$ cat src/rtl/interrupt_sequencer_if.sv
`default_nettype none
// ============================================================================
// Module   : interrupt_sequencer_if
// Purpose  : Controller/CPU-facing signal bundle of the interrupt sequencer.
// Revision : 1.0 - initial release
// ============================================================================
interface interrupt_sequencer_if;
  logic [11:0] next_interrupt;
  logic        boundary;
  logic        ie_set;
  logic        ie_clear;
  logic        cpu_ack;
  logic [11:0] pc_in;
  logic        ret_strobe;
  logic        irq_take;
  logic [11:0] irq_vector;
  logic        ctl_dismiss;
  logic [11:0] ctl_data;
  logic        ret_valid;
  logic [11:0] ret_pc;
  logic        ie;
  logic [11:0] level;
  logic [2:0]  depth;
  logic        err;

  modport slave (
    input  next_interrupt, boundary, ie_set, ie_clear, cpu_ack, pc_in, ret_strobe,
    output irq_take, irq_vector, ctl_dismiss, ctl_data, ret_valid, ret_pc,
           ie, level, depth, err
  );

  modport master (
    output next_interrupt, boundary, ie_set, ie_clear, cpu_ack, pc_in, ret_strobe,
    input  irq_take, irq_vector, ctl_dismiss, ctl_data, ret_valid, ret_pc,
           ie, level, depth, err
  );
endinterface
`default_nettype wire

$ cat src/rtl/interrupt_sequencer.sv
`default_nettype none
// ============================================================================
// Module   : interrupt_sequencer
// Purpose  : Takes prioritised interrupts at instruction boundaries, vectors
//            the CPU, dismisses the line and keeps a {level, PC} nesting stack.
// Revision : 1.0 - initial release
// ============================================================================
module interrupt_sequencer #(
  parameter int          DEPTH     = 4,
  parameter logic [11:0] VEC_BASE  = 12'o0100,
  parameter int          VEC_SHIFT = 1
) (
  input  logic                  clk,
  input  logic                  rst,
  interrupt_sequencer_if.slave  bus
);

  localparam int          C_AW    = (DEPTH > 1) ? $clog2(DEPTH) : 1;
  localparam int          C_SLOTS = 1 << C_AW;
  localparam logic [3:0]  C_DEPTH = 4'(DEPTH);
  localparam logic [11:0] C_NONE  = 12'o7777;

  typedef enum logic [1:0] {
    S_IDLE    = 2'd0,
    S_REQ     = 2'd1,
    S_DISMISS = 2'd2
  } state_t;

  state_t r_state;
  state_t w_state_nxt;

  logic            r_ie;
  logic [11:0]     r_level;
  logic [11:0]     r_id;
  logic [11:0]     r_vector;
  logic [11:0]     r_ret_pc;
  logic            r_ret_valid;
  logic            r_err;
  logic [3:0]      r_cnt;
  logic [11:0]     r_stk_lvl [C_SLOTS];
  logic [11:0]     r_stk_pc  [C_SLOTS];

  logic            w_pending;
  logic            w_take;
  logic            w_push;
  logic            w_pop;
  logic            w_err_set;
  logic [11:0]     w_vec;
  logic [C_AW-1:0] w_push_idx;
  logic [C_AW-1:0] w_pop_idx;

  // Lower id means higher priority; equal priority never preempts.
  assign w_pending = (bus.next_interrupt != C_NONE) && r_ie &&
                     (bus.next_interrupt < r_level) && (r_cnt < C_DEPTH);
  assign w_vec      = VEC_BASE + (bus.next_interrupt << VEC_SHIFT);
  assign w_push_idx = r_cnt[C_AW-1:0];
  assign w_pop_idx  = w_push_idx - C_AW'(1);

  always_ff @(posedge clk) begin
    if (rst) begin
      r_state <= S_IDLE;
    end else begin
      r_state <= w_state_nxt;
    end
  end

  always_comb begin
    w_state_nxt = r_state;
    w_take      = 1'b0;
    w_push      = 1'b0;
    w_pop       = 1'b0;
    w_err_set   = 1'b0;
    case (r_state)
      S_IDLE: begin
        // A return pre-empts a take; the take is re-evaluated at the restored level.
        if (bus.ret_strobe) begin
          if (r_cnt != 4'd0) begin
            w_pop = 1'b1;
          end else begin
            w_err_set = 1'b1;
          end
        end else if (w_pending && bus.boundary) begin
          w_take      = 1'b1;
          w_state_nxt = S_REQ;
        end
      end
      S_REQ: begin
        w_err_set = bus.ret_strobe;
        if (bus.cpu_ack) begin
          w_push      = 1'b1;
          w_state_nxt = S_DISMISS;
        end else if (bus.ie_clear) begin
          w_state_nxt = S_IDLE;
        end
      end
      S_DISMISS: begin
        w_err_set   = bus.ret_strobe;
        w_state_nxt = S_IDLE;
      end
      default: begin
        w_state_nxt = S_IDLE;
      end
    endcase
  end

  always_ff @(posedge clk) begin
    if (rst) begin
      r_ie        <= 1'b0;
      r_level     <= C_NONE;
      r_id        <= 12'd0;
      r_vector    <= 12'd0;
      r_ret_pc    <= 12'd0;
      r_ret_valid <= 1'b0;
      r_err       <= 1'b0;
      r_cnt       <= 4'd0;
    end else begin
      r_ret_valid <= w_pop;
      if (w_take) begin
        r_id     <= bus.next_interrupt;
        r_vector <= w_vec;
      end
      if (w_err_set) begin
        r_err <= 1'b1;
      end
      if (w_push) begin
        r_level <= r_id;
        r_ie    <= 1'b0;
        if (r_cnt < C_DEPTH) begin
          r_cnt <= r_cnt + 4'd1;
        end
      end else if (w_pop) begin
        r_level  <= r_stk_lvl[w_pop_idx];
        r_ret_pc <= r_stk_pc[w_pop_idx];
        r_ie     <= 1'b1;
        r_cnt    <= r_cnt - 4'd1;
      end else if (bus.ie_clear) begin
        r_ie <= 1'b0;
      end else if (bus.ie_set) begin
        r_ie <= 1'b1;
      end
    end
  end

  // Stack contents need no reset: occupancy alone defines what is live.
  always_ff @(posedge clk) begin
    if (w_push && (r_cnt < C_DEPTH)) begin
      r_stk_lvl[w_push_idx] <= r_level;
      r_stk_pc[w_push_idx]  <= bus.pc_in;
    end
  end

  assign bus.irq_take    = (r_state == S_REQ);
  assign bus.irq_vector  = r_vector;
  assign bus.ctl_dismiss = (r_state == S_DISMISS);
  assign bus.ctl_data    = r_id;
  assign bus.ret_valid   = r_ret_valid;
  assign bus.ret_pc      = r_ret_pc;
  assign bus.ie          = r_ie;
  assign bus.level       = r_level;
  // A full 8-deep stack reports 7 on the 3-bit occupancy output.
  assign bus.depth       = (r_cnt > 4'd7) ? 3'd7 : r_cnt[2:0];
  assign bus.err         = r_err;

endmodule
`default_nettype wire

$ cat src/flat_wrapper.sv
// flat-port wrapper written by rule: the top's interface ports become plain ports
module interrupt_sequencer_flat 
#(
  parameter int          DEPTH     = 4,
  parameter logic [11:0] VEC_BASE  = 12'o0100,
  parameter int          VEC_SHIFT = 1
)
  (clk, rst, bus_next_interrupt, bus_boundary, bus_ie_set, bus_ie_clear, bus_cpu_ack, bus_pc_in, bus_ret_strobe, bus_irq_take, bus_irq_vector, bus_ctl_dismiss, bus_ctl_data, bus_ret_valid, bus_ret_pc, bus_ie, bus_level, bus_depth, bus_err);
  interrupt_sequencer_if bus_i ();
  input  logic clk;
  input  logic rst;
  input wire logic [$bits(bus_i.next_interrupt)-1:0] bus_next_interrupt;
  input wire logic [$bits(bus_i.boundary)-1:0] bus_boundary;
  input wire logic [$bits(bus_i.ie_set)-1:0] bus_ie_set;
  input wire logic [$bits(bus_i.ie_clear)-1:0] bus_ie_clear;
  input wire logic [$bits(bus_i.cpu_ack)-1:0] bus_cpu_ack;
  input wire logic [$bits(bus_i.pc_in)-1:0] bus_pc_in;
  input wire logic [$bits(bus_i.ret_strobe)-1:0] bus_ret_strobe;
  output wire logic [$bits(bus_i.irq_take)-1:0] bus_irq_take;
  output wire logic [$bits(bus_i.irq_vector)-1:0] bus_irq_vector;
  output wire logic [$bits(bus_i.ctl_dismiss)-1:0] bus_ctl_dismiss;
  output wire logic [$bits(bus_i.ctl_data)-1:0] bus_ctl_data;
  output wire logic [$bits(bus_i.ret_valid)-1:0] bus_ret_valid;
  output wire logic [$bits(bus_i.ret_pc)-1:0] bus_ret_pc;
  output wire logic [$bits(bus_i.ie)-1:0] bus_ie;
  output wire logic [$bits(bus_i.level)-1:0] bus_level;
  output wire logic [$bits(bus_i.depth)-1:0] bus_depth;
  output wire logic [$bits(bus_i.err)-1:0] bus_err;
  assign bus_i.next_interrupt = bus_next_interrupt;
  assign bus_i.boundary = bus_boundary;
  assign bus_i.ie_set = bus_ie_set;
  assign bus_i.ie_clear = bus_ie_clear;
  assign bus_i.cpu_ack = bus_cpu_ack;
  assign bus_i.pc_in = bus_pc_in;
  assign bus_i.ret_strobe = bus_ret_strobe;
  assign bus_irq_take = bus_i.irq_take;
  assign bus_irq_vector = bus_i.irq_vector;
  assign bus_ctl_dismiss = bus_i.ctl_dismiss;
  assign bus_ctl_data = bus_i.ctl_data;
  assign bus_ret_valid = bus_i.ret_valid;
  assign bus_ret_pc = bus_i.ret_pc;
  assign bus_ie = bus_i.ie;
  assign bus_level = bus_i.level;
  assign bus_depth = bus_i.depth;
  assign bus_err = bus_i.err;
  interrupt_sequencer #(.DEPTH(DEPTH), .VEC_BASE(VEC_BASE), .VEC_SHIFT(VEC_SHIFT)) u_core (.clk(clk), .rst(rst), .bus(bus_i));
endmodule
$ cat config.mk
export PLATFORM = ihp-sg13g2
export DESIGN_NAME = interrupt_sequencer_flat
export DESIGN_NICKNAME = d
export VERILOG_FILES = /design/src/rtl/interrupt_sequencer_if.sv /design/src/rtl/interrupt_sequencer.sv /design/src/flat_wrapper.sv
export SDC_FILE = /design/constraint.sdc
export NUM_CORES = 1
export LEC_CHECK = 0
export CORE_UTILIZATION = 50
export CTS_CLUSTER_DIAMETER = 60
export DETAILED_ROUTE_END_ITERATION = 10
export DONT_BUFFER_PORTS = 1
export GPL_ROUTABILITY_DRIVEN = 0
export GPL_TIMING_DRIVEN = 0
export HOLD_SLACK_MARGIN = 0.03
export MAX_ROUTING_LAYER = Metal4
export PLACE_DENSITY = 0.68
export SETUP_SLACK_MARGIN = 0.2
export SLEW_MARGIN = 20
export SYNTH_ARGS = -nofsm -noshare
export SYNTH_HDL_FRONTEND = slang
export SYNTH_SLANG_ARGS = --single-unit
$ cat constraint.sdc
create_clock -name clk -period 2.7 [get_ports clk]
set_input_delay 0 -clock clk [delete_from_list [all_inputs] [get_ports clk]]
set_output_delay 0 -clock clk [all_outputs]
set_load 0.1 [all_outputs]
==> run metrics, run 1 <==
Die X 196.7 um; Mapped Area 13,070 sq um; Ys Warns 1; slew margin rel. 0.6049; drt total wl 25,590 um; clk buf depth 3; router iterations before antenna repair 4; Worst Hold Class input pin to flop; CTS Buf Count 49; share of the synthesized area in the top cell type 0.5509; post-synthesis register bit count 147; Mean Syn Cell Area 23.42 sq um; RSZ-0062 raised after global routing false; CP Class flop to flop; CP Max Fanout 8; final hold violations 0; CTS tree built; I/O Buffers 0; Die ar. 38,690 sq um; clk sinks 147; vias in the first global route 5,141; DR iter-0 viols 243; DRC viols 0; top post-synthesis cells by area dfrbpq_1, mux2_1, mux4_1; Overall Global Routing Usage 0.1245; register area 7201 sq um; CTS root buf buf_8; final setup TNS 0 ns; cts hold-fix bufs 30; Worst setup EP type flop; row count 42; Initial Utilization 0.5105; mux contribution to synthesized area 0.2038; largest net degree at the start of global routing 17; Max Clk Rate 0.4296 GHz; I/O Pins 87; clock slew at reported path FFs 0.03 ns; largest family of logic cells by synthesized area multiplexers; Clock Skew 0.004540 ns; max-slew violation count 0; Filler cells 1,186; r2r worst-path depth 11; Simple-Gate Fraction of Synth Area 0.08870; worst hold margin 0.05183 ns; Area Growth Syn to Fin 25.74%; MaxCap Viol Count 0; Core Util, Final 0.6419; Worst Path Arrival 2.57 ns; Final #Nets 849; XOR/XNOR Fraction of Synth Area 0.01222; Setup Viol. Count Final 0; setup bufs post-CTS 0; post-DP HPWL 19,260 um; post-cts repair resize count 0; GRT overflow 0; share of cells above drive strength 1 0.1435; Worst Path Required 2.94 ns; power density over the cells 471.4 nW/um^2; post-synthesis compound-gate area fraction 0.06898; Die Y 196.7 um; violations in the final reports max-fanout violations; n_diodes 0; global-route wire length before repair 38,770 um; Taps Inserted 0; via/cell ratio 5.805; status finished, violations left; leakage power 702.8 nW; H-tree depth 5; Cells after Synth 558; DR vias 4,812; max-fanout violation count 1; Startpoint Class flop; Skew-Pair Late Insertion Delay 0.37 ns; Hold Crit Depth 6; Placed Area 14,370 sq um; VDD IR max 7.082 mV; Multi-input gate area 4884 sq um; Tightest Pin Transition 0.9907 ns; core area 25,600 sq um; register area share after synthesis 0.5509; minimum clock period 2.328 ns; Synth area leader dfrbpq_1; Tcrit/Tclk final 0.8621; cell area after layout 16,430 sq um; DR WL/cell 30.87 um; antenna violations before repair 0; Cell variety after synth 35; Routed Antenna Nets 0
## worst max-delay path, cell delays in order (launching register included)
cell and delay [ns]:
dfrbpq_1 0.49, buf_8 0.20, xor2_1 0.11, nor4_2 0.16, nand4_1 0.11, a221oi_1 0.16, buf_8 0.13, buf_1 0.24
buf_16 0.15, buf_1 0.20, o21ai_1 0.13, a21oi_2 0.10
## cell type report
type,instances,share of cell area
Tie cell,148,0.06536
Timing Repair Buffer,63,0.04438
Multi-Input combinational cell,337,0.2972
Buffer,63,0.05608
Clock buffer,49,0.09152
Sequential cell,147,0.4382
Inverter,9,0.002981
Clock inverter,13,0.004306
## synth_stat cells (all sizes together)
library cell and instances:
xor2 6, tielo 1, a221oi 15, mux4 24, and2 3, nand3 3
nand4 2, nor4 3, mux2 96, or4 1, dfrbpq 147, inv 9
nand2 53, nor2 10, or2 5, or3 2, nand3b 20, buf 63
a22oi 3, nor3 6, tiehi 1, nor2b 8, a21oi 37, xnor2 5
nand2b 11, o21ai 24
## path summary, 6_finish.rpt
path,start,endpoint,slack (ns)
setup reg to reg,u_core.bus.level[11]$_SDFFE_PP1P_,u_core.bus.ctl_data[9]$_SDFFE_PP0P_,0.37
setup / recovery,u_core.bus.level[11]$_SDFFE_PP1P_,u_core.bus.ctl_data[9]$_SDFFE_PP0P_,0.37
hold reg to reg,u_core.r_stk_lvl[3][1]$_DFFE_PP_,u_core.r_stk_lvl[3][1]$_DFFE_PP_,0.32
hold / removal,bus_boundary,u_core.bus.ctl_data[4]$_SDFFE_PP0P_,0.05
## state kept, by name, summed over array words and instances, names as in the netlist
signal / flops
u_core.bus.ctl_data: 12
u_core.bus.err: 1
u_core.bus.ie: 1
u_core.bus.irq_vector: 6
u_core.bus.level: 12
u_core.bus.ret_pc: 12
u_core.bus.ret_valid: 1
u_core.r_cnt: 4
u_core.r_state: 2
u_core.r_stk_lvl: 48
u_core.r_stk_pc: 48
## routing by layer
layer	vias to the layer above	global-route usage	routed length (um)
Metal3	96	0.1481	11690
Metal1	2515	-	-
Metal4	0	0.001031	762
Metal5	-	-	0
Metal2	2201	0.2176	13140
## cell usage in the layout, fill, tap and decap left out, drive strengths merged
cell | netlist | routed
or4 | 1 | 1
a22oi | 3 | 3
nor2 | 10 | 10
a221oi | 15 | 15
nand3 | 3 | 3
mux4 | 24 | 24
dfrbpq | 147 | 147
nand3b | 20 | 20
or2 | 5 | 5
or3 | 2 | 2
nand2b | 11 | 11
mux2 | 96 | 96
a21oi | 37 | 37
nor2b | 8 | 8
nand4 | 2 | 2
buf | 63 | 145
dlygate4sd3 | 0 | 30
xnor2 | 5 | 5
o21ai | 24 | 24
nand2 | 53 | 53
nor3 | 6 | 6
nor4 | 3 | 3
inv | 9 | 22
and2 | 3 | 3
tielo | 1 | 1
xor2 | 6 | 6
tiehi | 1 | 147
## where the power goes
group / total [W] / switching [W] / internal (W)
Clock: 0.00254 / 0.000772 / 0.00177
Sequential: 0.00388 / 0.000428 / 0.00345
Combinational: 0.00133 / 0.000629 / 0.000698
Total: 0.00775 / 0.00183 / 0.00592
## metrics by stage
step / setup slack (ns) / instances / power, W
2_1_floorplan: 1.016 / 704 / 0.004865
3_3_place_gp: 0.7853 / 704 / 0.005109
3_5_place_dp: 0.3939 / 737 / 0.005189
4_1_cts: 0.3808 / 829 / 0.007765
5_1_grt: 0.2329 / 829 / 0.007993
6_report: 0.3723 / 829 / 0.007748
## cell families (layout without fill, tap and decap cells)
logic type | after synthesis | in the layout
DFF | 147 | 147
buffers and inverters | 72 | 197
other | 2 | 148
AOI/OAI and AO/OA | 79 | 79
muxes | 120 | 120
and+or+nand+nor | 127 | 127
xor gates and xnor gates | 11 | 11
Note: power is estimated with default switching activity, not from simulation.
==> inputs of run 2 (changes only) <==
--- a/config.mk
+++ b/config.mk
@@ -5,6 +5,7 @@
 export SDC_FILE = /design/constraint.sdc
 export NUM_CORES = 1
 export LEC_CHECK = 0
+export ABC_AREA = 1
 export CORE_UTILIZATION = 50
 export CTS_CLUSTER_DIAMETER = 60
 export DETAILED_ROUTE_END_ITERATION = 10
==> constraint.sdc (replaced) <==
create_clock -name clk -period 2.61 [get_ports clk]
set_input_delay 0 -clock clk [delete_from_list [all_inputs] [get_ports clk]]
set_output_delay 0 -clock clk [all_outputs]
set_load 0.1 [all_outputs]
==> run 2 against run 1 <==
The run still ends with max-fanout violations unresolved; die area shrank 2.2%; register-to-register slack lost 0.06 ns; final cell count grew 23%; combinational power shrank 4%; first-iteration DRC count grew 62%; sequential share of layout area grew 0.54 points; area after synthesis shrank 2.7%; via count grew 23%.
==> run metrics, run 2 <==
status finished, violations left; violations in the final reports max-fanout violations; Worst Hold Class input pin to flop; Cell variety after synth 35 (unchanged); vias in the first global route 6,152 (+20%); CTS root buf buf_8; register area share after synthesis 0.5660 (+0.01508); VDD IR max 4.549 mV (-36%); I/O Buffers 0 (unchanged); Die X 194.5 um (-1.1%); H-tree depth 5 (unchanged); Post-synth top cells dfrbpq_1, nand2_1, o21ai_1; largest family of logic cells by synthesized area simple AND/OR/NAND/NOR gates; Initial Utilization 0.5168 (+0.006276); Die ar. 37,840 sq um (-2.2%); via/cell ratio 5.802 (about the same); Simple-Gate Fraction of Synth Area 0.1726 (+0.08386); Taps Inserted 0 (unchanged); mux contribution to synthesized area 0 (-0.2038); Cells after Synth 738 (+32%); I/O Pins 87 (unchanged); DR vias 5,935 (+23%); Critical-path top delay cell dfrbpq_1; clk buf depth 3 (unchanged); Max Clk Rate 0.4351 GHz (+1.3%); DR WL/cell 28.11 um (-8.9%); MaxCap Viol Count 0 (unchanged); Area Growth Syn to Fin 27.61%; clock slew at reported path FFs 0.02 ns (about the same); Tcrit/Tclk final 0.8805 (+0.01840); Worst Path Arrival 2.55 ns (-0.02 ns); CP Max Fanout 8 (unchanged); router iterations before antenna repair 4 (unchanged); max-slew violation count 0 (unchanged); worst hold margin 0.05696 ns (+0.005128 ns); post-synthesis register bit count 147 (unchanged); largest net degree at the start of global routing 17 (unchanged); CP bufs+invs 5 (unchanged); Skew-Pair Late Insertion Delay 0.37 ns (about the same); top_reg_cell synth dfrbpq_1; worst hold path startpoint bus_next_interrupt[10]; Die Y 194.5 um (-1.1%); row count 41 (-2.4%); Mean Syn Cell Area 17.24 sq um (-26%); power density over the cells 507.7 nW/um^2 (+7.7%); share of the synthesized area in the top cell type 0.5660 (+0.01508); critical path's most frequent cell nand2_2; Startpoint Class flop; max-fanout violation count 1 (unchanged); post-synthesis compound-gate area fraction 0.1688 (+0.09987); Clock Skew 0.004834 ns (+0.0002936 ns); Setup Viol. Count Final 0 (unchanged); minimum clock period 2.298 ns (-0.02957 ns); RSZ-0062 raised after global routing false; slew margin rel. 0.6597 (+0.05487); post-DP HPWL 21,900 um (+14%); final hold violations 0 (unchanged); Routed Antenna Nets 0 (unchanged); critical-path cell list inv_8 -> nand2_2 -> o21ai_1 -> nor2_2 -> nand2_2 -> nand2_2 -> nand2_2 -> nand2_2 -> nand2_2 -> nand2_2 -> nand2_2 -> nand2_2 -> nand2_2 -> buf_8 -> buf_16 -> buf_1 -> nor2_2 -> nor2_1 -> dlygate4sd3_1; most common cell in the synthesized netlist dfrbpq_1; DRC viols 0 (unchanged); drt total wl 28,760 um (+12%); CTS tree built; most common cell after layout, fill and taps aside tiehi; share of cells above drive strength 1 0.1711 (+0.02752); global-route wire length before repair 44,470 um (+15%); worst stage delay on the critical path 0.54 ns (+0.05 ns); clk sinks 147 (unchanged); setup bufs post-CTS 0 (unchanged); Overall Global Routing Usage 0.1422 (+0.01765); antenna violations before repair 0 (unchanged); Worst Path Required 2.86 ns (-0.08 ns); CP delay by family, top buffers and inverters; Top Registers u_core.r_stk_lvl: 48 flops, u_core.r_stk_pc: 48 flops; highest-count cells in the layout ignoring fill and taps tiehi, dfrbpq_1, nand2_1; Tightest Pin Transition 0.8531 ns (-0.1376 ns); RR Startpoint u_core.bus.level[4]$_SDFFE_PP1P_; Worst setup EP type flop; core area 24,620 sq um (-3.8%); final setup TNS 0 ns (unchanged); Synth area leader dfrbpq_1; leakage power 640.6 nW (-8.8%); CTS Buf Count 49 (unchanged); Final #Nets 1,043 (+23%); CP Class flop to flop; XOR/XNOR Fraction of Synth Area 0.007986 (-0.004229); top post-synthesis cells by area dfrbpq_1, o21ai_1, nand2_1; GRT overflow 0 (unchanged); Ys Warns 1 (unchanged); crit path from u_core.bus.level[4]$_SDFFE_PP1P_; Mapped Area 12,720 sq um (-2.7%); n_diodes 0 (unchanged); DR iter-0 viols 393 (+62%)
run 2: cell types whose count changed after synthesis, moves of 24 or more:
cell     before  now
mux4_1       24    0
a22oi_1       3   50
mux2_1       92    0
nor2_1        9   58
o21ai_1      24   90
nor2_2        1   33
a21oi_1      19   60
nand2_2       0   41
nand2_1      53   92
inv_1         9   46
run 2: worst register-to-register path, stage delays in order, from the launching register on:
cell and delay [ns]:
dfrbpq_1 0.54, inv_8 0.09, nand2_2 0.04, o21ai_1 0.06, nor2_2 0.09, nand2_2 0.06
nand2_2 0.04, nand2_2 0.05, nand2_2 0.03, nand2_2 0.06, nand2_2 0.04, nand2_2 0.04
nand2_2 0.05, nand2_2 0.07, buf_8 0.11, buf_16 0.08, buf_1 0.20, nor2_2 0.10
nor2_1 0.06, dlygate4sd3_1 0.38
run 2: metrics by stage:
stage | instance area (sq um) | total power (W) | std cells | utilization | setup WS [ns]
after floorplan | 13780 | 0.005129 | 884 | - | 1.051
after global placement | 13780 | 0.005436 | 884 | 0.5598 | 0.9423
after detailed placement | 14090 | 0.005562 | 926 | 0.5722 | 0.6209
after CTS | 16240 | 0.008240 | 1023 | 0.6593 | 0.3284
after global routing | 16240 | 0.008531 | 1023 | 0.6594 | 0.2227
final | 16240 | 0.008244 | 1023 | 0.6594 | 0.3119
run 2: cell type report:
cell class                 count  area, sq um
clock buffer                  49         1504
tie                          148         1074
timing repair buffer          77        876.4
fill                        1191         8386
buffer                        55        698.5
clock inverter                13        70.76
inverter                      57        362.9
sequential                   147         7203
multi-input combinational    477         4447
run 2: timing repair:
item / in CTS / in global routing
gates resized for setup: 0 / 1
setup endpoints to repair: 0 / 1
hold buffers: 35 / 0
hold endpoints to repair: 80 / 0
run 2: final timing paths:
check,slack (ns),cells past startpoint,endpoint
worst max-delay path,0.31,19,u_core.bus.ctl_data[7]$_SDFFE_PP0P_
worst min-delay path,0.06,5,u_core.bus.irq_vector[6]$_SDFFE_PP0P_
worst max register to register,0.31,19,u_core.bus.ctl_data[7]$_SDFFE_PP0P_
worst min register to register,0.29,2,u_core.r_stk_pc[3][4]$_DFFE_PP_
run 2: layer usage:
layer   vias to the layer above  GRT usage  wire length (um)
Metal5                        -          -                 0
Metal4                        0   0.001274              1244
Metal3                      200     0.1571             12320
Metal2                     2735     0.2638             15200
Metal1                     3000          -                 -
run 2: power by group:
group	switching, W	internal (W)
registers	0.000616	0.00370
clock network	0.000815	0.00183
logic	0.000850	0.000433
run 2: cell families (layout without fill, tap and decap cells):
kind of cell           count (synthesis)  in the layout
AND/OR/NAND/NOR                      253            253
flip-flops                           147            147
XOR/XNOR                               7              7
buffers and inverters                112            251
other                                  2            148
AO/OA/AOI/OAI                        217            217
==> inputs of run 3 (changes only) <==
--- a/config.mk
+++ b/config.mk
@@ -6,7 +6,7 @@
 export NUM_CORES = 1
 export LEC_CHECK = 0
 export ABC_AREA = 1
-export CORE_UTILIZATION = 50
+export CORE_UTILIZATION = 62
 export CTS_CLUSTER_DIAMETER = 60
 export DETAILED_ROUTE_END_ITERATION = 10
 export DONT_BUFFER_PORTS = 1
@@ -14,7 +14,7 @@
 export GPL_TIMING_DRIVEN = 0
 export HOLD_SLACK_MARGIN = 0.03
 export MAX_ROUTING_LAYER = Metal4
-export PLACE_DENSITY = 0.68
+export PLACE_DENSITY = 0.82
 export SETUP_SLACK_MARGIN = 0.2
 export SLEW_MARGIN = 20
 export SYNTH_ARGS = -nofsm -noshare
==> run 3 against run 2 <==
The flow still finishes with violations (max-fanout violations); sequential share of layout area barely moved; clock-buffer cell count unchanged; global-route usage is 3.2 points higher; fmax fell by 0.36%; final area is essentially flat; non-clock buffer count unchanged; sequential cell count did not move; setup slack got worse by 0.0083 ns; critical path depth stayed put.
==> run metrics, run 3 (synthesized netlist as in run 2, its figures left out) <==
CTS root buf buf_8; post-DP HPWL 21,610 um (-1.3%); Routed Antenna Nets 0 (unchanged); router iterations before antenna repair 4 (unchanged); Initial Utilization 0.6382 (+0.1214); clk buf depth 3 (unchanged); Top Registers u_core.r_stk_lvl: 48 flops, u_core.r_stk_pc: 48 flops; max-slew violation count 0 (unchanged); Clock Skew 0.006632 ns (+0.001798 ns); clock slew at reported path FFs 0.03 ns (about the same); VDD IR max 11.63 mV (+160%); status finished, violations left; Die X 178.3 um (-8.4%); max-fanout violation count 1 (unchanged); setup bufs post-CTS 0 (unchanged); vias in the first global route 6,206 (+0.88%); Filler cells 700 (-41%); DR WL/cell 28.71 um (+2.1%); I/O Pins 87 (unchanged); largest net degree at the start of global routing 17 (unchanged); slew margin rel. 0.6582 (-0.001594); top routing layer used Metal4; DR iter-0 viols 434 (+10%); DRC viols 0 (unchanged); CTS Buf Count 49 (unchanged); Multi-input gate area 4447 sq um (unchanged); share of cells above drive strength 1 0.1730 (+0.001955); highest-count cells in the layout ignoring fill and taps tiehi, dfrbpq_1, nand2_1; Area Growth Syn to Fin 27.63% (about the same); violations in the final reports max-fanout violations; row count 37 (-9.8%); CTS tree built; antenna violations before repair 0 (unchanged); critical path's most frequent cell nand2_2; register area 7207 sq um (about the same); global-route wire length before repair 44,950 um (+1.1%); drt total wl 29,380 um (+2.1%); Tcrit/Tclk final 0.8837 (+0.003198); routed wl Metal3 12,020 um (-2.4%); Max Clk Rate 0.4336 GHz (-0.36%); Die Y 178.3 um (-8.4%); Critical-path top delay cell dfrbpq_1; GRT overflow 0 (unchanged); Skew-Pair Late Insertion Delay 0.37 ns (about the same); minimum clock period 2.306 ns (+0.008347 ns); core area 19,940 sq um (-19%); power density over the cells 508.8 nW/um^2 (+0.21%); Final #Nets 1,043 (unchanged); Overall Global Routing Usage 0.1746 (+0.03240); Non-Filler Instances 1,023 (unchanged); most common cell after layout, fill and taps aside tiehi; I/O Buffers 0 (unchanged); dpl cells 926 (unchanged); CP Max Fanout 8 (unchanged); Metal4 WL 2388 um (+92%); final setup TNS 0 ns (unchanged); worst stage delay on the critical path 0.51 ns (-0.03 ns); CP Class flop to flop; n_diodes 0 (unchanged); CP delay by family, top buffers and inverters; Metal2 WL 14,970 um (-1.5%); Setup Viol. Count Final 0 (unchanged); Startpoint Class flop; H-tree depth 5 (unchanged); Tightest Pin Transition 0.8571 ns (+0.003999 ns); via/cell ratio 6.055 (+4.4%); Worst Path Required 2.85 ns (about the same); Die ar. 31,780 sq um (-16%); Worst Hold Class input pin to flop; Worst Path Arrival 2.55 ns (about the same); final hold violations 0 (unchanged); MaxCap Viol Count 0 (unchanged); RSZ-0062 raised after global routing false; CP bufs+invs 5 (unchanged); leakage power 370.9 nW (-42%); Worst setup EP type flop; clk sinks 147 (unchanged); critical-path cell list inv_4 -> nor2_2 -> a21oi_2 -> nand2_2 -> nand2_2 -> nand2_2 -> nand2_2 -> nand2_2 -> nand2_2 -> nand2_2 -> nand2_2 -> nand2_2 -> nand2_2 -> buf_8 -> buf_16 -> buf_1 -> nor2_2 -> nor2_1 -> dlygate4sd3_1; DR vias 6,194 (+4.4%); Taps Inserted 0 (unchanged)
run 3: final timing paths:
check                                                        from                                     to  slack, ns  cells past startpoint
worst min register to register  u_core.r_stk_lvl[1][10]$_DFFE_PP_      u_core.r_stk_lvl[1][10]$_DFFE_PP_       0.29                      2
worst max register to register   u_core.bus.level[0]$_SDFFE_PP1P_    u_core.bus.ctl_data[7]$_SDFFE_PP0P_       0.30                     19
worst min-delay path                        bus_next_interrupt[7]  u_core.bus.irq_vector[6]$_SDFFE_PP0P_       0.06                      7
worst max-delay path             u_core.bus.level[0]$_SDFFE_PP1P_    u_core.bus.ctl_data[7]$_SDFFE_PP0P_       0.30                     19
run 3: cell type report:
cell class                      count  share of cell area
Inverter                           57             0.02234
Timing Repair Buffer               77             0.05396
Buffer                             55             0.04301
Sequential cell                   147              0.4437
Clock inverter                     13            0.004357
Multi-Input combinational cell    477              0.2738
Tie cell                          148             0.06614
Clock buffer                       49             0.09262
run 3: where the power goes:
group	internal, W	switching [W]
Sequential	0.00370	0.000620
Clock	0.00183	0.000815
Combinational	0.000431	0.000867
Total	0.00596	0.00230
run 3: what timing repair did:
| action | 4_1_cts | 5_1_grt |
|---|---|---|
| gates resized for setup | 0 | 3 |
| endpoints found under the setup margin | 0 | 1 |
| hold endpoints to repair | 81 | 0 |
| hold buffers | 35 | 0 |
run 3: worst min-delay path, delay by kind of cell:
family             cells  cell delay (ns)
AOI/OAI and AO/OA      2             0.14
and+or+nand+nor        5             0.26
run 3: per-stage QoR:
step                power (W)  hold slack, ns  area, sq um  setup slack (ns)  utilization
finish               0.008263         0.05981        16240            0.3036       0.8145
CTS                  0.008233         0.03212        16240            0.2851       0.8143
global route         0.008522         0.05672        16240            0.2118       0.8145
floorplan            0.005129          0.1058        13780             1.051            -
global placement     0.005412          0.1108        13780            0.9438       0.6913
detailed placement   0.005548          0.1124        14090            0.6062       0.7066
run 3: per-layer routing:
layer / vias up / global-route usage
Metal1: 2998 / -
Metal2: 2860 / 0.3330
Metal5: - / -
Metal3: 336 / 0.1824
Metal4: 0 / 0.006119
